This run uses the IHP SG13G2 PDK with a modified .lib file. The gates' delay, capacitance and power values were changed, so the results differ from those of the original IHP SG13G2. The other PDK files (.lef, .gds, wire RC) are unchanged.

### src/rtl/reg_file_sb_if.sv
// Register-file bus: write, reserve, init and dual read ports bundled for reg_file_sb.
// master drives addresses/strobes; slave returns read data, pending bits and init_busy.
interface reg_file_sb_if #(
    parameter int WIDTH  = 32,
    parameter int ADDR_W = 4
);
    logic              wr_en;
    logic [ADDR_W-1:0] wr_addr;
    logic [WIDTH-1:0]  wr_data;
    logic [ADDR_W-1:0] rd_addr_a;
    logic [WIDTH-1:0]  rd_data_a;
    logic [ADDR_W-1:0] rd_addr_b;
    logic [WIDTH-1:0]  rd_data_b;
    logic              rsv_en;
    logic [ADDR_W-1:0] rsv_addr;
    logic              pend_a;
    logic              pend_b;
    logic              init_req;
    logic              init_busy;

    modport master (
        output wr_en, wr_addr, wr_data, rd_addr_a, rd_addr_b, rsv_en, rsv_addr, init_req,
        input  rd_data_a, rd_data_b, pend_a, pend_b, init_busy
    );

    modport slave (
        input  wr_en, wr_addr, wr_data, rd_addr_a, rd_addr_b, rsv_en, rsv_addr, init_req,
        output rd_data_a, rd_data_b, pend_a, pend_b, init_busy
    );
endinterface

### src/rtl/reg_file_sb.sv
// Register bank, 1W/2R, pending scoreboard and NUM_REGS-cycle clear sweep; REG_FILE_ZERO_REG_EN hardwires r0.
// Reads are zero-latency (optional write bypass); no backpressure, strobes are dropped while init_busy.
module reg_file_sb #(
    parameter int WIDTH    = 32,
    parameter int NUM_REGS = 16,
    parameter int ADDR_W   = 4,
    parameter int BYPASS   = 1
) (
    input logic          clk,
    input logic          clr,
    reg_file_sb_if.slave bus
);
    localparam int               IDX_W    = $clog2(NUM_REGS);
    localparam logic [ADDR_W:0]  NREGS_X  = (ADDR_W+1)'(NUM_REGS);
    localparam logic [IDX_W-1:0] LAST_IDX = IDX_W'(NUM_REGS - 1);
`ifdef REG_FILE_ZERO_REG_EN
    localparam bit ZERO_REG = 1'b1;
`else
    localparam bit ZERO_REG = 1'b0;
`endif

    typedef enum logic {IDLE, SWEEP} state_t;

    state_t              state_q, state_d;
    logic [IDX_W-1:0]    cnt_q, cnt_d;
    logic [WIDTH-1:0]    regs_q [NUM_REGS];
    logic [WIDTH-1:0]    regs_d [NUM_REGS];
    logic [NUM_REGS-1:0] pend_q, pend_d;
    logic                init_busy_q, init_busy_d;

    logic              wr_en, rsv_en, init_req, wr_ok, rsv_ok;
    logic [ADDR_W-1:0] wr_addr, rsv_addr, rd_addr_a, rd_addr_b;
    logic [WIDTH-1:0]  wr_data;
    logic [WIDTH:0]    rd_a, rd_b;

    assign wr_en     = bus.wr_en;
    assign wr_addr   = bus.wr_addr;
    assign wr_data   = bus.wr_data;
    assign rsv_en    = bus.rsv_en;
    assign rsv_addr  = bus.rsv_addr;
    assign init_req  = bus.init_req;
    assign rd_addr_a = bus.rd_addr_a;
    assign rd_addr_b = bus.rd_addr_b;

    // An address is usable only if it maps to a real, writable register.
    function automatic logic addr_ok(input logic [ADDR_W-1:0] a);
        return ({1'b0, a} < NREGS_X) && !(ZERO_REG && (a == '0));
    endfunction

    assign wr_ok  = (state_q == IDLE) && wr_en  && addr_ok(wr_addr);
    assign rsv_ok = (state_q == IDLE) && rsv_en && addr_ok(rsv_addr);

    // Returns {pend, data}; wr_ok already implies IDLE, so no bypass during a sweep.
    function automatic logic [WIDTH:0] read_port(input logic [ADDR_W-1:0] a);
        logic [WIDTH:0] r;
        r = '0;
        if (addr_ok(a)) begin
            if ((BYPASS != 0) && wr_ok && (wr_addr == a))
                r = {rsv_ok && (rsv_addr == a), wr_data};
            else
                r = {pend_q[a[IDX_W-1:0]], regs_q[a[IDX_W-1:0]]};
        end
        return r;
    endfunction

    assign rd_a = read_port(rd_addr_a);
    assign rd_b = read_port(rd_addr_b);

    assign bus.rd_data_a = rd_a[WIDTH-1:0];
    assign bus.pend_a    = rd_a[WIDTH];
    assign bus.rd_data_b = rd_b[WIDTH-1:0];
    assign bus.pend_b    = rd_b[WIDTH];
    assign bus.init_busy = init_busy_q;

    always_comb begin
        state_d = state_q;
        cnt_d   = cnt_q;
        regs_d  = regs_q;
        pend_d  = pend_q;
        case (state_q)
            IDLE: begin
                if (wr_ok) begin
                    regs_d[wr_addr[IDX_W-1:0]] = wr_data;
                    pend_d[wr_addr[IDX_W-1:0]] = 1'b0;
                end
                // Reserve after write: a fresh producer owns the register.
                if (rsv_ok)
                    pend_d[rsv_addr[IDX_W-1:0]] = 1'b1;
                if (init_req) begin
                    state_d = SWEEP;
                    cnt_d   = '0;
                end
            end
            SWEEP: begin
                regs_d[cnt_q] = '0;
                pend_d[cnt_q] = 1'b0;
                cnt_d         = cnt_q + IDX_W'(1);
                if (cnt_q == LAST_IDX)
                    state_d = IDLE;
            end
            default: state_d = IDLE;
        endcase
        init_busy_d = (state_d == SWEEP);
    end

    always_ff @(posedge clk or negedge clr) begin
        if (!clr) begin
            state_q     <= IDLE;
            cnt_q       <= '0;
            pend_q      <= '0;
            init_busy_q <= 1'b0;
            for (int i = 0; i < NUM_REGS; i++)
                regs_q[i] <= '0;
        end else begin
            state_q     <= state_d;
            cnt_q       <= cnt_d;
            pend_q      <= pend_d;
            init_busy_q <= init_busy_d;
            regs_q      <= regs_d;
        end
    end
endmodule

### src/flat_wrapper.sv
// flat-port wrapper written by rule: the top's interface ports become plain ports
module reg_file_sb_flat 
#(
    parameter int WIDTH    = 32,
    parameter int NUM_REGS = 16,
    parameter int ADDR_W   = 4,
    parameter int BYPASS   = 1
)
  (clk, clr, bus_wr_en, bus_wr_addr, bus_wr_data, bus_rd_addr_a, bus_rd_addr_b, bus_rsv_en, bus_rsv_addr, bus_init_req, bus_rd_data_a, bus_rd_data_b, bus_pend_a, bus_pend_b, bus_init_busy);
  reg_file_sb_if #(.WIDTH(WIDTH), .ADDR_W(ADDR_W)) bus_i ();
  input logic clk;
  input logic clr;
  input wire logic [$bits(bus_i.wr_en)-1:0] bus_wr_en;
  input wire logic [$bits(bus_i.wr_addr)-1:0] bus_wr_addr;
  input wire logic [$bits(bus_i.wr_data)-1:0] bus_wr_data;
  input wire logic [$bits(bus_i.rd_addr_a)-1:0] bus_rd_addr_a;
  input wire logic [$bits(bus_i.rd_addr_b)-1:0] bus_rd_addr_b;
  input wire logic [$bits(bus_i.rsv_en)-1:0] bus_rsv_en;
  input wire logic [$bits(bus_i.rsv_addr)-1:0] bus_rsv_addr;
  input wire logic [$bits(bus_i.init_req)-1:0] bus_init_req;
  output wire logic [$bits(bus_i.rd_data_a)-1:0] bus_rd_data_a;
  output wire logic [$bits(bus_i.rd_data_b)-1:0] bus_rd_data_b;
  output wire logic [$bits(bus_i.pend_a)-1:0] bus_pend_a;
  output wire logic [$bits(bus_i.pend_b)-1:0] bus_pend_b;
  output wire logic [$bits(bus_i.init_busy)-1:0] bus_init_busy;
  assign bus_i.wr_en = bus_wr_en;
  assign bus_i.wr_addr = bus_wr_addr;
  assign bus_i.wr_data = bus_wr_data;
  assign bus_i.rd_addr_a = bus_rd_addr_a;
  assign bus_i.rd_addr_b = bus_rd_addr_b;
  assign bus_i.rsv_en = bus_rsv_en;
  assign bus_i.rsv_addr = bus_rsv_addr;
  assign bus_i.init_req = bus_init_req;
  assign bus_rd_data_a = bus_i.rd_data_a;
  assign bus_rd_data_b = bus_i.rd_data_b;
  assign bus_pend_a = bus_i.pend_a;
  assign bus_pend_b = bus_i.pend_b;
  assign bus_init_busy = bus_i.init_busy;
  reg_file_sb #(.WIDTH(WIDTH), .NUM_REGS(NUM_REGS), .ADDR_W(ADDR_W), .BYPASS(BYPASS)) u_core (.clk(clk), .clr(clr), .bus(bus_i));
endmodule
### config.mk
export PLATFORM = ihp-sg13g2
export DESIGN_NAME = reg_file_sb_flat
export DESIGN_NICKNAME = d
export VERILOG_FILES = /design/src/rtl/reg_file_sb_if.sv /design/src/rtl/reg_file_sb.sv /design/src/flat_wrapper.sv
export SDC_FILE = /design/constraint.sdc
export NUM_CORES = 1
export LEC_CHECK = 0
export ABC_AREA = 1
export BUFFER_PORTS_ARGS = -buffer_cell sg13g2_buf_2
export CAP_MARGIN = 20
export CORE_MARGIN = 17
export CORE_UTILIZATION = 25
export DETAILED_ROUTE_END_ITERATION = 6
export LIB_FILES = /design/modified/sg13g2_stdcell_typ_1p20V_25C.lib
export SLEW_MARGIN = 20
export SYNTH_ARGS = -nofsm -noshare
export SYNTH_HDL_FRONTEND = slang
export SYNTH_SLANG_ARGS = --single-unit
### constraint.sdc
create_clock -name clk -period 1.8 [get_ports clk]
set_clock_uncertainty 0.1 [all_clocks]
set_input_delay 0.18 -clock clk [delete_from_list [all_inputs] [get_ports clk]]
set_output_delay 0.18 -clock clk [all_outputs]
set_load 0.01 [all_outputs]
### ihp-sg13g2_excerpts/config.mk
# From ihp-sg13g2/config.mk (excerpt)
# The design's config.mk overrides what is set with ?=.
export DONT_USE_CELLS += \
sg13g2_lgcp_1 \
sg13g2_sighold \
sg13g2_slgcp_1 \
sg13g2_dfrbp_2
export IO_PLACER_V ?= Metal2
export IO_PLACER_H ?= Metal3
export CORE_MARGIN ?= 17.5
export PLACE_DENSITY ?= 0.65
export MIN_ROUTING_LAYER    ?= Metal2
export MAX_ROUTING_LAYER    ?= Metal5
### ihp-sg13g2_excerpts/tech.lef
# From ihp-sg13g2/lef/sg13g2_tech.lef (excerpt)
LAYER Metal2
  TYPE ROUTING ;
  DIRECTION VERTICAL ;
  PITCH 0.48 ;
  WIDTH 0.20 ;
END Metal2
LAYER Metal3
  TYPE ROUTING ;
  DIRECTION HORIZONTAL ;
  PITCH 0.42 ;
  WIDTH 0.20 ;
END Metal3
LAYER Metal4
  TYPE ROUTING ;
  DIRECTION VERTICAL ;
  PITCH 0.48 ;
  WIDTH 0.20 ;
END Metal4
LAYER Metal5
  TYPE ROUTING ;
  DIRECTION HORIZONTAL ;
  PITCH 0.42 ;
  WIDTH 0.20 ;
END Metal5
# From ihp-sg13g2/lef/sg13g2_stdcell.lef (excerpt)
SITE CoreSite
  CLASS CORE ;
  SIZE 0.48 BY 3.78 ;
END CoreSite
### ihp-sg13g2_excerpts/setRC.tcl
# From ihp-sg13g2/setRC.tcl (excerpt)
# Resistance in kohm and capacitance in pF, per um of wire. Final timing uses extracted values instead.
set_layer_rc -layer Metal2 -resistance 2.53519E-03 -capacitance 1.69121E-04
set_layer_rc -layer Metal3 -resistance 1.54329E-03 -capacitance 1.82832E-04
set_layer_rc -layer Metal4 -resistance 6.31424E-04 -capacitance 1.66454E-04
set_layer_rc -layer Metal5 -resistance 6.84051E-04 -capacitance 8.57431E-05
set_wire_rc -signal -resistance 2.07259E-03 -capacitance 1.73072E-04
set_wire_rc -clock -resistance 2.48603E-03 -capacitance 1.44812E-04
### ihp-sg13g2_excerpts/modified/cells.lib
/* Modified .lib (not the original IHP SG13G2 values) */
/* Excerpt of the modified library that the flow read. Cells: for some kinds of gate, the type with
   the most instances after synthesis of run 1. Some cells of the worst setup path after synthesis
   of run 1 are included. Some of that path's arcs have their delay table, with only the index
   points near the path's slews and loads. Where several tables fit an arc's edges, the slowest sets
   its delay; tables that set no delay on this path are left out. The other tables are samples, cut
   to their first index points. Everything else is left out. */
/* /design/modified/sg13g2_stdcell_typ_1p20V_25C.lib (modified) */
library (sg13g2_stdcell_typ_1p20V_25C) {
  delay_model : table_lookup;
  capacitive_load_unit (1,pf);
  leakage_power_unit : "1pW";
  time_unit : "1ns";
  voltage_unit : "1V";
  nom_voltage : 1.2;
  power_lut_template (POWER_7x7ds1) {
    variable_1 : input_transition_time;
    variable_2 : total_output_net_capacitance;
  }
  lu_table_template (TIMING_DELAY_7x7ds1) {
    variable_1 : input_net_transition;
    variable_2 : total_output_net_capacitance;
  }
  power_lut_template (passive_POWER_7x1ds1) {
    variable_1 : input_transition_time;
  }
  cell (sg13g2_a21oi_1) {
    area : 9.072;
    cell_leakage_power : 99.595;
    pin (Y) {
      direction : "output";
      function : "!((A1*A2)+B1)";
      max_capacitance : 0.3;
    }
    pin (A1) {
      direction : "input";
      capacitance : 0.00265225;
      rise_capacitance : 0.00262761;
      fall_capacitance : 0.00267689;
    }
    pin (A2) {
      direction : "input";
      capacitance : 0.00268355;
      rise_capacitance : 0.00272432;
      fall_capacitance : 0.00264278;
    }
    pin (B1) {
      direction : "input";
      capacitance : 0.0025329;
      rise_capacitance : 0.00259494;
      fall_capacitance : 0.00247086;
    }
  }
  cell (sg13g2_a21oi_2) {
    area : 14.5152;
    pin (Y) {
      direction : "output";
      function : "!((A1*A2)+B1)";
      max_capacitance : 0.6;
      timing () {
        related_pin : "B1";
        timing_sense : negative_unate;
        timing_type : combinational;
        when : "(A1 * !A2)";
        cell_fall (TIMING_DELAY_7x7ds1) {
          index_1 ("0.0186, 0.0966");
          index_2 ("0.001, 0.0468");
          values ( \
            "0.0184374, 0.067997", \
            "0.0363054, 0.110389" \
          );
        }
      }
    }
    pin (A1) {
      direction : "input";
      capacitance : 0.00511548;
      rise_capacitance : 0.00506714;
      fall_capacitance : 0.0051638;
    }
    pin (A2) {
      direction : "input";
      capacitance : 0.00535065;
      rise_capacitance : 0.0054308;
      fall_capacitance : 0.0052705;
    }
    pin (B1) {
      direction : "input";
      capacitance : 0.0049633;
      rise_capacitance : 0.00508785;
      fall_capacitance : 0.00483873;
    }
  }
  cell (sg13g2_and2_1) {
    area : 9.072;
    cell_leakage_power : 129.353;
    pin (X) {
      direction : "output";
      function : "(A*B)";
      max_capacitance : 0.3;
      timing () {
        related_pin : "A";
        timing_sense : positive_unate;
        timing_type : combinational;
        cell_rise (TIMING_DELAY_7x7ds1) {
          index_1 ("0.0186, 0.0966");
          index_2 ("0.001, 0.0234");
          values ( \
            "0.0609937, 0.124275", \
            "0.0906082, 0.154785" \
          );
        }
      }
    }
    pin (A) {
      direction : "input";
      capacitance : 0.00325448;
      rise_capacitance : 0.00325679;
      fall_capacitance : 0.00325215;
    }
    pin (B) {
      direction : "input";
      capacitance : 0.00324623;
      rise_capacitance : 0.00331456;
      fall_capacitance : 0.00317791;
    }
  }
  cell (sg13g2_buf_2) {
    area : 9.072;
    cell_leakage_power : 116.189;
    pin (X) {
      direction : "output";
      function : "A";
      max_capacitance : 0.6;
    }
    pin (A) {
      direction : "input";
      capacitance : 0.00332646;
      rise_capacitance : 0.00338201;
      fall_capacitance : 0.00327091;
    }
  }
  cell (sg13g2_buf_8) {
    area : 23.5872;
    pin (X) {
      direction : "output";
      function : "A";
      max_capacitance : 2.4;
      timing () {
        related_pin : "A";
        timing_sense : positive_unate;
        timing_type : combinational;
        cell_rise (TIMING_DELAY_7x7ds1) {
          index_1 ("0.0186, 0.0966, 0.174");
          index_2 ("0.001, 0.1872, 0.312");
          values ( \
            "0.0743076, 0.171186, 0.229529", \
            "0.124592, 0.223034, 0.281179", \
            "0.157307, 0.25836, 0.31638" \
          );
        }
      }
    }
    pin (A) {
      direction : "input";
      capacitance : 0.0108785;
      rise_capacitance : 0.0110602;
      fall_capacitance : 0.0106969;
    }
  }
  cell (sg13g2_dfrbpq_1) {
    area : 48.9888;
    cell_leakage_power : 551.357;
    pin (Q) {
      direction : "output";
      function : "IQ";
      max_capacitance : 0.3;
      timing () {
        related_pin : "CLK";
        timing_sense : non_unate;
        timing_type : rising_edge;
        cell_fall (TIMING_DELAY_7x7ds1) {
          index_1 ("0.0186, 0.0966");
          index_2 ("0.0234, 0.039");
          values ( \
            "0.267671, 0.311976", \
            "0.315972, 0.360452" \
          );
        }
      }
    }
    pin (CLK) {
      direction : "input";
      capacitance : 0.00232653;
      rise_capacitance : 0.00249425;
      fall_capacitance : 0.00213085;
      internal_power () {
        rise_power (passive_POWER_7x1ds1) {
          index_1 ("0.0186, 0.0966, 0.174");
          values ( \
            "0.00662808, 0.0063963, 0.00641214" \
          );
        }
      }
    }
    pin (D) {
      direction : "input";
      capacitance : 0.00119248;
      rise_capacitance : 0.00118401;
      fall_capacitance : 0.00120096;
    }
    pin (RESET_B) {
      direction : "input";
      capacitance : 0.00427279;
      rise_capacitance : 0.00428114;
      fall_capacitance : 0.00426584;
    }
    ff (IQ,IQN) {
      clear : "RESET_B'";
      clocked_on : "CLK";
      next_state : "D";
    }
  }
  cell (sg13g2_inv_1) {
    area : 5.4432;
    cell_leakage_power : 50.4026;
    pin (Y) {
      direction : "output";
      function : "!(A)";
      max_capacitance : 0.3;
      timing () {
        related_pin : "A";
        timing_sense : negative_unate;
        timing_type : combinational;
        cell_rise (TIMING_DELAY_7x7ds1) {
          index_1 ("0.0186, 0.0966");
          index_2 ("0.001, 0.0234, 0.039");
          values ( \
            "0.0213873, 0.0882928, 0.133262", \
            "0.0414267, 0.132474, 0.179236" \
          );
        }
      }
    }
    pin (A) {
      direction : "input";
      capacitance : 0.00301082;
      rise_capacitance : 0.00306516;
      fall_capacitance : 0.0029565;
    }
  }
  cell (sg13g2_inv_8) {
    area : 18.144;
    pin (Y) {
      direction : "output";
      function : "!(A)";
      max_capacitance : 2.4;
      timing () {
        related_pin : "A";
        timing_sense : negative_unate;
        timing_type : combinational;
        cell_rise (TIMING_DELAY_7x7ds1) {
          index_1 ("0.0186, 0.0966");
          index_2 ("0.001, 0.1872");
          values ( \
            "0.016985, 0.088013", \
            "0.0312516, 0.132096" \
          );
        }
      }
    }
    pin (A) {
      direction : "input";
      capacitance : 0.0235732;
      rise_capacitance : 0.0239947;
      fall_capacitance : 0.0231518;
    }
  }
  cell (sg13g2_nand2_1) {
    area : 7.2576;
    cell_leakage_power : 62.5591;
    pin (Y) {
      direction : "output";
      function : "!(A*B)";
      max_capacitance : 0.3;
      internal_power () {
        related_pin : "B";
        rise_power (POWER_7x7ds1) {
          index_1 ("0.0186, 0.0966");
          index_2 ("0.001, 0.0234");
          values ( \
            "0.00128516, 0.00138236", \
            "0.00118465, 0.00129268" \
          );
        }
      }
    }
    pin (A) {
      direction : "input";
      capacitance : 0.00242418;
      rise_capacitance : 0.00245922;
      fall_capacitance : 0.00238914;
    }
    pin (B) {
      direction : "input";
      capacitance : 0.00250162;
      rise_capacitance : 0.00260067;
      fall_capacitance : 0.00240257;
    }
  }
  cell (sg13g2_nand4_1) {
    area : 10.8864;
    pin (Y) {
      direction : "output";
      function : "!(A*B*C*D)";
      max_capacitance : 0.3;
      timing () {
        related_pin : "A";
        timing_sense : negative_unate;
        timing_type : combinational;
        cell_fall (TIMING_DELAY_7x7ds1) {
          index_1 ("0.0186, 0.0966, 0.174");
          index_2 ("0.001, 0.0234, 0.039");
          values ( \
            "0.0565708, 0.233848, 0.355128", \
            "0.082451, 0.266806, 0.38854", \
            "0.100686, 0.299718, 0.422218" \
          );
        }
      }
    }
    pin (A) {
      direction : "input";
      capacitance : 0.00241167;
      rise_capacitance : 0.00243807;
      fall_capacitance : 0.00238525;
    }
    pin (B) {
      direction : "input";
      capacitance : 0.00252869;
      rise_capacitance : 0.00260986;
      fall_capacitance : 0.0024475;
    }
    pin (C) {
      direction : "input";
      capacitance : 0.00254442;
      rise_capacitance : 0.00263627;
      fall_capacitance : 0.00245256;
    }
    pin (D) {
      direction : "input";
      capacitance : 0.00251945;
      rise_capacitance : 0.00262187;
      fall_capacitance : 0.00241703;
    }
  }
  cell (sg13g2_nor2_1) {
    area : 7.2576;
    cell_leakage_power : 72.9727;
    pin (Y) {
      direction : "output";
      function : "!(A+B)";
      max_capacitance : 0.3;
    }
    pin (A) {
      direction : "input";
      capacitance : 0.00334475;
      rise_capacitance : 0.0033134;
      fall_capacitance : 0.0033761;
    }
    pin (B) {
      direction : "input";
      capacitance : 0.00321097;
      rise_capacitance : 0.00329205;
      fall_capacitance : 0.00312987;
    }
  }
  cell (sg13g2_nor2_2) {
    area : 10.8864;
    pin (Y) {
      direction : "output";
      function : "!(A+B)";
      max_capacitance : 0.3;
      timing () {
        related_pin : "A";
        timing_sense : negative_unate;
        timing_type : combinational;
        cell_rise (TIMING_DELAY_7x7ds1) {
          index_1 ("0.0966, 0.174");
          index_2 ("0.001, 0.0234");
          values ( \
            "0.0947194, 0.206716", \
            "0.112632, 0.242702" \
          );
        }
      }
    }
    pin (A) {
      direction : "input";
      capacitance : 0.00638365;
      rise_capacitance : 0.00633336;
      fall_capacitance : 0.00643394;
    }
    pin (B) {
      direction : "input";
      capacitance : 0.00616475;
      rise_capacitance : 0.00632623;
      fall_capacitance : 0.00600326;
    }
  }
  cell (sg13g2_o21ai_1) {
    area : 9.072;
    cell_leakage_power : 105.111;
    pin (Y) {
      direction : "output";
      function : "!((A1+A2)*B1)";
      max_capacitance : 0.3;
      timing () {
        related_pin : "A1";
        timing_sense : negative_unate;
        timing_type : combinational;
        cell_rise (TIMING_DELAY_7x7ds1) {
          index_1 ("0.0186, 0.0966, 0.174");
          index_2 ("0.001, 0.0234");
          values ( \
            "0.0621626, 0.207973", \
            "0.0886739, 0.23811", \
            "0.105912, 0.263901" \
          );
        }
      }
      internal_power () {
        related_pin : "B1";
        rise_power (POWER_7x7ds1) {
          index_1 ("0.0186, 0.0966, 0.174");
          index_2 ("0.001, 0.0234");
          values ( \
            "0.00139817, 0.00182217", \
            "0.00127155, 0.00162731", \
            "0.00139397, 0.00150788" \
          );
        }
      }
    }
    pin (A1) {
      direction : "input";
      capacitance : 0.00296696;
      rise_capacitance : 0.00304848;
      fall_capacitance : 0.00288545;
    }
    pin (A2) {
      direction : "input";
      capacitance : 0.00293973;
      rise_capacitance : 0.00310424;
      fall_capacitance : 0.00277522;
    }
    pin (B1) {
      direction : "input";
      capacitance : 0.00282447;
      rise_capacitance : 0.00290367;
      fall_capacitance : 0.00274528;
    }
  }
  cell (sg13g2_xnor2_1) {
    area : 14.5152;
    cell_leakage_power : 225.93;
    pin (Y) {
      direction : "output";
      function : "!(A^B)";
      max_capacitance : 0.3;
      timing () {
        related_pin : "A";
        timing_sense : non_unate;
        timing_type : combinational;
        cell_rise (TIMING_DELAY_7x7ds1) {
          index_1 ("0.0186, 0.0966");
          index_2 ("0.001, 0.0234");
          values ( \
            "0.0712589, 0.244204", \
            "0.107339, 0.286344" \
          );
        }
      }
    }
    pin (A) {
      direction : "input";
      capacitance : 0.0047223;
      rise_capacitance : 0.00475018;
      fall_capacitance : 0.00469442;
    }
    pin (B) {
      direction : "input";
      capacitance : 0.00427418;
      rise_capacitance : 0.00429207;
      fall_capacitance : 0.00425629;
    }
  }
}
(results with the modified .lib)
Cells and area after synthesis of run 1, for the excerpt's cell types
{ "synth_cell_usage": {"columns": ["cell", "n", "area_um2"], "rows": [
  ["nand2_1", 1092, 7925.3],
  ["o21ai_1", 886, 8037.8],
  ["a21oi_1", 581, 5270.8],
  ["dfrbpq_1", 533, 26111.0],
  ["inv_1", 358, 1948.7],
  ["buf_2", 170, 1542.2],
  ["buf_8", 72, 1698.3],
  ["a21oi_2", 50, 725.8],
  ["nor2_1", 10, 72.6],
  ["xnor2_1", 6, 87.1],
  ["inv_8", 5, 90.7],
  ["nor2_2", 5, 54.4],
  ["nand4_1", 3, 32.7],
  ["and2_1", 2, 18.1],
  ["types not in the excerpt (14)", 732, 7319.3],
  ["all cells", 4505, 60934.8]
]} }

Slew, load and delay along the worst setup path after synthesis of run 1
OpenSTA, ideal clock, no wires.
{ "synth_launch": {"kind": "register to output", "launch_clk_at_ns": 0.0000} }
{ "synth_path_arcs": {"columns": ["cell", "pins", "edges", "input_transition_ns", "fanout", "load_cap_pF", "arc_delay_ns", "out_arrival_ns"], "rows": [
  ["dfrbpq_1", "CLK to Q", "rise to fall", 0.0000, 4, 0.0272, 0.2671, 0.2671],
  ["inv_4", "A to Y", "fall to rise", 0.1154, 6, 0.0212, 0.0573, 0.3243],
  ["nand2_2", "A to Y", "rise to fall", 0.0469, 2, 0.0256, 0.0926, 0.4169],
  ["inv_8", "A to Y", "fall to rise", 0.0887, 9, 0.0304, 0.0453, 0.4622],
  ["nand4_1", "A to Y", "rise to fall", 0.0365, 1, 0.0064, 0.1059, 0.5680],
  ["nor2_2", "A to Y", "fall to rise", 0.1084, 1, 0.0111, 0.1490, 0.7170],
  ["buf_8", "A to X", "rise to rise", 0.1097, 3, 0.0441, 0.1530, 0.8701],
  ["buf_16", "A to X", "rise to rise", 0.0518, 10, 0.1028, 0.1228, 0.9928],
  ["buf_16", "A to X", "rise to rise", 0.0538, 10, 0.0478, 0.1095, 1.1023],
  ["nand2_2", "A to Y", "rise to fall", 0.0364, 1, 0.0030, 0.0366, 1.1389],
  ["inv_1", "A to Y", "fall to rise", 0.0297, 1, 0.0051, 0.0371, 1.1760],
  ["a21oi_2", "B1 to Y", "rise to fall", 0.0322, 1, 0.0100, 0.0321, 1.2081]
]} }
{ "synth_path_end": {"arrival_ns": 1.2081, "required_ns": 1.5200, "path_slack_ns": 0.3119} }

(results with the modified .lib)
==> qor.txt, run 1 <==
Min Hold Slack -> 0.1751 ns
Register area share after synthesis -> 42.85%
WL/cell -> 38.88 um
DR DRC count -> 0
Fin nets -> 5,262
Slew @ Worst Pin -> 0.4316 ns
Largest net degree at the start of global routing -> 17
Crit Path Category -> flop to output pin
Routed vias/inst -> 6.904
Cell Pwr Density -> 453.8 mW/mm^2
Compound-cell area share of the yosys netlist -> 23.36%
Clk pin slew, worst setup/hold paths -> 0.03 ns
H-tree level count -> 4
Cells after Synth -> 4,505
Gr usage total -> 9.105%
Commonest non-fill, non-tap cell in the layout -> nand2_1
Comb power frac -> 27.4%
Die height -> 527.7 um
Max-fanout violation count -> 1
Synthesized area -> 0.06093 sq mm
Startpoint Class -> flop
Final WL -> 203,000 um
Max Cap Viol -> 0
Initial DRC count -> 3,182
Final Wtd Congestion -> 0.5520
Cell variety after synth -> 28
Largest family of logic cells by synthesized area -> compound AO/OA/AOI/OAI gates
Multi-input logic area -> 0.02723 sq mm
Status -> complete, but fails checks
Yosys Warn Count -> 1
Max Used Layer -> Metal5
Io pins -> 120
Int Power -> 22,800 uW
Global-route wire length before repair -> 287,700 um
Worst setup EP type -> output pin
Slew Viols, Final -> 0
CP Data Arrival Time -> 2.10 ns
Final ANT Viol Nets -> 0
Antenna Cells -> 0
Tmin final -> 2.382 ns
Fillers -> 16,090
Port Buffers -> 119
Seq cells post-synth -> 533
Req. time, crit path -> 1.52 ns
Syn Nets -> 4,558
Row Count -> 130
Final hold violations -> 0
FF+latch area -> 0.02611 sq mm
Xor/xnor share of the synthesized area -> 0.1429%
CTS tree -> built
Clk buf depth -> 3
Slowest-stage cell, CP -> dfrbpq_2
Rel. slew slack -> 82.79%
Vias in the first global route -> 34,680
Final Cycle Share -> 132.3%
Routed length on Metal3 -> 101,200 um
RSZ-0062 raised after global routing -> yes
Die width -> 527.7 um
Metal2 WL -> 86,620 um
Top cells by area, synth -> dfrbpq_1 (43%), o21ai_1 (13%), nand2_1 (13%)
Cell taking the most area after synthesis -> dfrbpq_1
Root buffer cell -> buf_16
FMAX -> 0.4199 GHz
Simple-Gate Fraction of Synth Area -> 20.95%
Share of the synthesized area in the top cell type -> 42.85%
Grt total ovfl -> 0
Proportion of layout cells with a drive suffix above 1 -> 17.05%
Initial antenna violation count -> 3
Setup_tns -> -40.36 ns
PnR worst setup slack -> -0.5817 ns
Post-synthesis mux area share -> 0%
Design Power -> 33,750 uW
Tapcells -> 0
Worst stage delay on the critical path -> 0.25 ns
Worst-Skew Late Latency -> 0.52 ns
Max FO, Critical Path -> 8
Via count -> 36,050
P&R area growth vs syn -> 22.04%
Crit-path cells -> inv_4 > nand2_2 > inv_8 > nand4_1 > nor2_2 > buf_8 > buf_16 > buf_16 > a21oi_2 > a21oi_2 > buf_2
Reg power frac -> 38.2%
TritonCTS Buffers -> 84
Final core occ -> 30.70%
Leak -> 6.815 uW
Worst Hold Class -> primary input to flop
Failing checks -> fanout limit, setup timing
Clk pwr share -> 34.3%
Syn_area_per_cell -> 13.53 sq um
Initial Utilization -> 25.15%
Placeable Area -> 0.2422 sq mm
Final Setup Violations -> 211
Post-DP HPWL -> 154,600 um
Die area -> 0.2785 sq mm
CTS Sinks -> 533
Most frequent cells in the layout -> nand2_1 (1,084), o21ai_1 (886), a21oi_1 (564)
Initial DRT Pass Iterations -> 5
Switch Pwr -> 10,940 uW
Max IR drop VDD -> 0.01701 V
Net Sw Frac -> 32.42%
Routed wl Metal4 -> 14,230 um
[through the flow]
stage / setup WS (ns) / std cells / instance area, sq um
after global placement: -0.2238 / 5042 / 67660
after CTS: -0.6653 / 5195 / 73250
final: -0.5817 / 5221 / 74370
after global routing: -0.8075 / 5221 / 74370
after detailed placement: -0.8878 / 5051 / 67720
after floorplan: 0.3119 / 4505 / 60930
[metal layers]
| layer | global-route usage (%) | vias to the layer above |
|---|---|---|
| Metal1 | - | 16660 |
| Metal2 | 19.55 | 17270 |
| Metal3 | 16.56 | 2025 |
| Metal4 | 0.4534 | 93 |
| Metal5 | 0.08918 | - |
[power groups by stage]
stage               Sequential (uW)  Clock [uW]  Combinational, uW
CTS                           12800       11500               8410
detailed placement            12900           0               8230
global placement              12900           0               8110
global route                  13000       12000               9970
finish                        12900       11600               9260
floorplan                     12500           0               4420
[path summary, 6_finish.rpt]
kind / slack (ns) / from / end / depth (start not counted)
setup reg to reg: -0.26 / u_core.state_q$_DFF_PN0_ / u_core.regs_q[102]$_DFFE_PN0P_ / 14
hold / removal: 0.18 / bus_wr_en / u_core.regs_q[335]$_DFFE_PN0P_ / 6
min in group asynchronous: 0.52 / clr / u_core.regs_q[390]$_DFFE_PN0P_ / 2
hold reg to reg: 0.24 / u_core.regs_q[58]$_DFFE_PN0P_ / u_core.regs_q[58]$_DFFE_PN0P_ / 2
max in group asynchronous: 0.06 / clr / u_core.regs_q[201]$_DFFE_PN0P_ / 6
setup / recovery: -0.58 / u_core.state_q$_DFF_PN0_ / bus_rd_data_a[22] / 11
[flip-flops by register name, indices dropped and copies added, names as in the netlist]
register,cells
u_core.regs_q,512
u_core.state_q,1
u_core.cnt_q,4
u_core.pend_q,16
[final cells by class]
class / instances / area share [%]
multi-input cells: 3149 / 36.61
flip-flops and latches: 533 / 35.11
repair buffers: 1056 / 19.34
clock buffers: 97 / 5.917
inverters: 385 / 3.006
clock inverters: 1 / 0.009759
[cell families after synthesis]
group / count (synthesis)
and+or+nand+nor: 1610
DFF: 533
xor gates and xnor gates: 6
buffers and inverters: 823
AOI/OAI and AO/OA: 1533
[worst max-delay path, delay by kind of cell, from the launching register on]
family	cells	cell delay (ns)
AO/OA/AOI/OAI	2	0.17
buffers and inverters	6	0.70
AND/OR/NAND/NOR	3	0.43
flip-flops	1	0.25
[what timing repair did]
action,CTS,global route
endpoints found under the hold margin,500,0
setup buffers,8,28
endpoints found under the setup margin,386,365
resized for setup,51,88
hold buffers,39,0
pin swaps,7,13
[cell usage after synthesis, drive strengths merged]
cell type,number
and2,2
nand3,299
inv,385
a21oi,631
nor3,3
nor2,15
o21ai,886
dfrbpq,533
a21o,15
nand4,3
buf,438
a22oi,1
nand2b,141
nand3b,19
nand2,1128
xnor2,6
Power figures use the tool's default switching activity.
==> inputs of run 2 (changes only) <==
--- a/config.mk
+++ b/config.mk
@@ -12,6 +12,7 @@
 export CORE_UTILIZATION = 25
 export DETAILED_ROUTE_END_ITERATION = 6
 export LIB_FILES = /design/modified/sg13g2_stdcell_typ_1p20V_25C.lib
+export REMOVE_ABC_BUFFERS = 1
 export SLEW_MARGIN = 20
 export SYNTH_ARGS = -nofsm -noshare
 export SYNTH_HDL_FRONTEND = slang
==> constraint.sdc (replaced) <==
create_clock -name clk -period 2.5 [get_ports clk]
set_clock_uncertainty 0.1 [all_clocks]
set_input_delay 0.25 -clock clk [delete_from_list [all_inputs] [get_ports clk]]
set_output_delay 0.25 -clock clk [all_outputs]
set_load 0.01 [all_outputs]
(results with the modified .lib)
==> run 2 against run 1 <==
The run ends with fanout limit unresolved. Utilization down 2.3 points. Sequential cell count unchanged. Wire length down 4.2%. Critical path type is now flop to flop. Highest routed layer unchanged. Critical path depth down 1. Worst hold slack worse by 0.096 ns. Largest cell class unchanged. First-iteration DRC count down 4.5%. Setup slack better by 0.64 ns. Total power down 33%. Sequential share of layout area up 2.9 points. Register-to-register slack better by 0.32 ns. Die area unchanged. Largest power group unchanged.
==> qor.txt, run 2 (same netlist as run 1, synthesis figures left out) <==
Max IR drop VDD -> 0.01568 V
Min Hold Slack -> 0.07934 ns
Gr usage total -> 8.714%
Routed vias/inst -> 6.960
Final ANT Viol Nets -> 0
Most used cell, CP -> buf_1
Slew Viols, Final -> 0
Startpoint Class -> flop
Io pins -> 120
Multi-input logic area -> 0.02725 sq mm
Tapcells -> 0
Max reg flops -> 512
Leak -> 6.919 uW
Port Buffers -> 119
Final Cycle Share -> 97.57%
Post-route insts no fill -> 5,061
FMAX -> 0.4100 GHz
Initial DRT Pass Iterations -> 5
PnR worst setup slack -> 0.06071 ns
Die area -> 0.2785 sq mm
CTS Sinks -> 533
Final WL -> 194,500 um
Clk buf depth -> 3
Setup slack at placement -> -0.1021 ns
Post-route cell area -> 0.06876 sq mm
Final core occ -> 28.39%
WL/cell -> 38.43 um
Post-DP HPWL -> 147,000 um
Top reg by flops -> u_core.regs_q
Vias in the first global route -> 33,450
Proportion of layout cells with a drive suffix above 1 -> 11.48%
Slew @ Worst Pin -> 0.9129 ns
Worst stage delay on the critical path -> 0.37 ns
Worst-Skew Late Latency -> 0.52 ns
Req. time, crit path -> 2.74 ns
Final Wtd Congestion -> 0.5102
TritonCTS Buffers -> 84
Rel. slew slack -> 63.59%
Tmin final -> 2.439 ns
Placeable Area -> 0.2422 sq mm
Die height -> 527.7 um
Initial antenna violation count -> 4
Cell Pwr Density -> 328.9 mW/mm^2
Max-fanout violation count -> 1
Max Cap Viol -> 0
Biggest regs -> u_core.regs_q: 512 flops, u_core.pend_q: 16 flops, u_core.cnt_q: 4 flops
Fin nets -> 5,101
Root buffer cell -> buf_16
Fillers -> 16,490
Slowest-stage cell, CP -> buf_1
Die width -> 527.7 um
Area post-placement -> 0.06308 sq mm
Final Setup Violations -> 0
Grt total ovfl -> 0
Initial DRC count -> 3,038
H-tree level count -> 4
CTS tree -> built
P&R area growth vs syn -> 12.85%
Most frequent cells in the layout -> nand2_1 (1,090), o21ai_1 (886), a21oi_1 (554)
Worst setup EP type -> flop
Failing checks -> fanout limit
Crit-path cells -> inv_4 > buf_1 > buf_1 > buf_1 > buf_1 > nand2_1 > nand2_2 > buf_1 > nand2_1 > o21ai_1
FF+latch area -> 0.02611 sq mm
Crit Path Category -> flop to flop
CP Data Arrival Time -> 2.68 ns
Worst Hold Class -> primary input to flop
Clk pin slew, worst setup/hold paths -> 0.04 ns
Status -> complete, but fails checks
DR DRC count -> 0
Via count -> 35,220
Global-route wire length before repair -> 275,900 um
Commonest non-fill, non-tap cell in the layout -> nand2_1
Initial Utilization -> 25.15%
Max FO, Critical Path -> 7
RSZ-0062 raised after global routing -> yes
Final hold violations -> 0
Largest net degree at the start of global routing -> 17
Placed Cells incl. Taps -> 4,913
Row Count -> 130
run 2: cell types whose count changed in the layout (fill, tap and decap cells not counted), sizes merged:
cell         before  now
buf            1114  952
antennanp         0    1
dlygate4sd3      39   40
run 2: layout make-up:
class,count,share of cell area (%)
sequential,533,37.97
clock buffer,97,6.399
antenna,1,0.007916
multi-input combinational,3149,39.62
timing repair buffer,895,12.75
inverter,385,3.240
clock inverter,1,0.01055
run 2: path summary, 6_finish.rpt:
| path | from | to | slack (ns) | cells past startpoint |
|---|---|---|---|---|
| max | u_core.state_q$_DFF_PN0_ | u_core.regs_q[23]$_DFFE_PN0P_ | 0.06 | 10 |
| max reg2reg | u_core.state_q$_DFF_PN0_ | u_core.regs_q[23]$_DFFE_PN0P_ | 0.06 | 10 |
| min | bus_rsv_en | u_core.pend_q[10]$_DFF_PN0_ | 0.08 | 7 |
| min reg2reg | u_core.regs_q[463]$_DFFE_PN0P_ | u_core.regs_q[463]$_DFFE_PN0P_ | 0.25 | 2 |
| max in group asynchronous | clr | u_core.regs_q[444]$_DFFE_PN0P_ | 1.15 | 4 |
| min in group asynchronous | clr | u_core.regs_q[395]$_DFFE_PN0P_ | 0.30 | 2 |
run 2: power breakdown:
part | total [uW] | switching, uW | internal (uW)
clock network | 8270 | 2980 | 5280
registers | 9280 | 796 | 8480
logic | 5070 | 3550 | 1520
run 2: per-layer routing:
metal   wire, um  vias up  global-route usage [%]
Metal1         -    16340                       -
Metal2     81780    16730                   18.79
Metal3     95710     2041                   15.63
Metal4     15330      115                  0.5789
Metal5      1673        -                  0.1326
run 2: worst max-delay path: cells and delay by family, from the launching register on:
kind                   cells  cell delay (ns)
buffers and inverters      6             1.44
AND/OR/NAND/NOR            3             0.41
flip-flops                 1             0.26
AO/OA/AOI/OAI              1             0.05
run 2: timing repair:
item                                    in CTS  in global routing
hold endpoints to repair                   297                  0
setup buffers                                6                  5
pin swaps                                    3                 15
gates resized for setup                     30                 51
hold buffers                                40                  0
endpoints found under the setup margin      58                 62
run 2: per-stage QoR:
stage          setup TNS, ns  total power [uW]
2_1_floorplan         -33.71             11350
3_3_place_gp               0             14050
3_5_place_dp         -0.2988             14150
4_1_cts                    0             22390
5_1_grt               -1.368             23530
6_report                   0             22610
==> inputs of run 3 (changes only) <==
--- a/config.mk
+++ b/config.mk
@@ -8,6 +8,7 @@
 export ABC_AREA = 1
 export BUFFER_PORTS_ARGS = -buffer_cell sg13g2_buf_2
 export CAP_MARGIN = 20
+export CORE_ASPECT_RATIO = 1.4
 export CORE_MARGIN = 17
 export CORE_UTILIZATION = 25
 export DETAILED_ROUTE_END_ITERATION = 6
==> constraint.sdc (replaced) <==
create_clock -name clk -period 2.1 [get_ports clk]
set_clock_uncertainty 0.1 [all_clocks]
set_input_delay 0.21 -clock clk [delete_from_list [all_inputs] [get_ports clk]]
set_output_delay 0.21 -clock clk [all_outputs]
set_load 0.01 [all_outputs]
(results with the modified .lib)
==> run 3 against run 2 <==
The flow finishes with violations (fanout limit, setup timing). Sequential power rose by 20%. Sequential share of layout area decreased by 1.5 points. Via count is 3.7% higher. Largest cell class unchanged. Critical path depth grew 2. Global-route usage up 0.27 points. Register-to-register slack gained 0.03 ns.
==> qor.txt, run 3 (same netlist as run 1, synthesis figures left out) <==
Clk pin slew, worst setup/hold paths -> 0.03 ns
Routed vias/inst -> 7.152
Int Power -> 18,590 uW
Min Hold Slack -> 0.08758 ns
Vias in the first global route -> 33,490
Biggest regs -> u_core.regs_q: 512 flops, u_core.pend_q: 16 flops, u_core.cnt_q: 4 flops
Die height -> 618.2 um
Net Sw Frac -> 32.34%
Tmin final -> 2.434 ns
Design Power -> 27,490 uW
Proportion of layout cells with a drive suffix above 1 -> 16.22%
Startpoint Class -> flop
Worst Setup SP -> u_core.state_q$_DFF_PN0_
Placeable Area -> 0.2425 sq mm
Top reg by flops -> u_core.regs_q
Max FO, Critical Path -> 8
Max-fanout violation count -> 1
Max IR drop VDD -> 0.03092 V
Port Buffers -> 119
Final Setup Violations -> 66
Commonest non-fill, non-tap cell in the layout -> nand2_1
Hold Crit Start -> bus_wr_en
H-tree level count -> 4
TritonCTS Buffers -> 84
Max reg flops -> 512
Initial DRT Pass Iterations -> 5
Worst setup EP type -> output pin
Multi-input logic area -> 0.02760 sq mm
Io pins -> 120
Final Wtd Congestion -> 0.5101
Worst Hold Class -> primary input to flop
WL/cell -> 39.12 um
Failing checks -> fanout limit, setup timing
Fin nets -> 5,146
Worst-Skew Late Latency -> 0.54 ns
PnR worst setup slack -> -0.3340 ns
Initial antenna violation count -> 7
Grt total ovfl -> 0
Req. time, crit path -> 1.79 ns
Clk pwr share -> 35.8%
Die width -> 451.3 um
RSZ-0062 raised after global routing -> yes
Initial Utilization -> 25.12%
Root buffer cell -> buf_16
Final Cycle Share -> 115.9%
Post-route cell area -> 0.07161 sq mm
Leak -> 6.883 uW
Status -> complete, but fails checks
Cell Pwr Density -> 383.9 mW/mm^2
Slew Viols, Final -> 0
Switch Pwr -> 8892 uW
P&R area growth vs syn -> 17.51%
Initial DRC count -> 3,231
Area post-placement -> 0.06447 sq mm
Tapcells -> 0
Most frequent cells in the layout -> nand2_1 (1,067), o21ai_1 (886), dfrbpq_1 (532)
Global-route wire length before repair -> 281,900 um
Rel. slew slack -> 81.68%
Largest net degree at the start of global routing -> 17
Gr usage total -> 8.989%
FF-to-FF Start -> u_core.state_q$_DFF_PN0_
Fillers -> 16,290
FF+latch area -> 0.02611 sq mm
Reg power frac -> 40.2%
Clk buf depth -> 3
Die area -> 0.2789 sq mm
Final hold violations -> 0
DR DRC count -> 0
CTS tree -> built
Crit Path Category -> flop to output pin
Final ANT Viol Nets -> 0
CTS Sinks -> 533
CP Data Arrival Time -> 2.12 ns
Comb power frac -> 24.0%
Post-DP HPWL -> 153,100 um
Slew @ Worst Pin -> 0.4593 ns
FMAX -> 0.4109 GHz
Via count -> 36,530
Row Count -> 154
Final WL -> 199,800 um
Max Cap Viol -> 0
==> run 3: timing repair <==
action	in CTS	in global routing
setup buffers	14	9
gates resized for setup	162	78
endpoints found under the setup margin	97	355
endpoints found under the hold margin	405	3
hold buffers	45	3
pin swaps	47	51
==> run 3: layout make-up <==
| class | count | area share [%] |
|---|---|---|
| flip-flops and latches | 533 | 36.47 |
| clock buffers | 97 | 6.145 |
| diodes | 2 | 0.01520 |
| clock inverters | 1 | 0.01014 |
| inverters | 385 | 3.195 |
| repair buffers | 940 | 15.62 |
| multi-input cells | 3149 | 38.54 |
==> run 3: routing by layer <==
metal   wire length (um)  track usage, %
Metal5               315               0
Metal2             92700           22.03
Metal4             25450           1.802
Metal3             81310           13.11
==> run 3: power groups by stage <==
stage | logic (uW) | clock network [uW] | registers (uW)
after floorplan | 2780 | 0 | 10700
after global placement | 6050 | 0 | 11100
after detailed placement | 6140 | 0 | 11100
after CTS | 6390 | 9790 | 11000
after global routing | 7260 | 10200 | 11200
final | 6590 | 9840 | 11100
==> run 3: worst paths after layout <==
| kind | endpoint | slack, ns | cells after the start |
|---|---|---|---|
| setup / recovery | bus_rd_data_b[10] | -0.33 | 12 |
| min in group asynchronous | u_core.regs_q[142]$_DFFE_PN0P_ | 0.25 | 2 |
| max in group asynchronous | u_core.regs_q[13]$_DFFE_PN0P_ | 0.84 | 5 |
| hold / removal | u_core.regs_q[123]$_DFFE_PN0P_ | 0.09 | 5 |
| hold reg to reg | u_core.regs_q[459]$_DFFE_PN0P_ | 0.25 | 2 |
| setup reg to reg | u_core.regs_q[296]$_DFFE_PN0P_ | 0.09 | 10 |
==> run 3: metrics by stage <==
| step | setup slack [ns] | utilization, % | TNS [ns] | cells |
|---|---|---|---|---|
| final | -0.3340 | 29.52 | -15.30 | 5107 |
| after floorplan | -1.282 | - | -54.83 | 4067 |
| after CTS | -0.3649 | 29.29 | -19.31 | 5096 |
| after global placement | -0.1833 | 26.57 | -4.457 | 4937 |
| after global routing | -0.5934 | 29.52 | -34.13 | 5107 |
| after detailed placement | -0.3040 | 26.58 | -5.851 | 4939 |
==> run 3: worst max-delay path, cell delays in order (launching register included) <==
cell,delay (ns)
dfrbpq_2,0.25
inv_4,0.04
nand2_2,0.10
buf_1,0.14
a21oi_2,0.06
o21ai_1,0.06
nor2_2,0.15
buf_8,0.19
buf_16,0.15
buf_16,0.12
a21oi_2,0.03
a21oi_2,0.13
buf_2,0.16
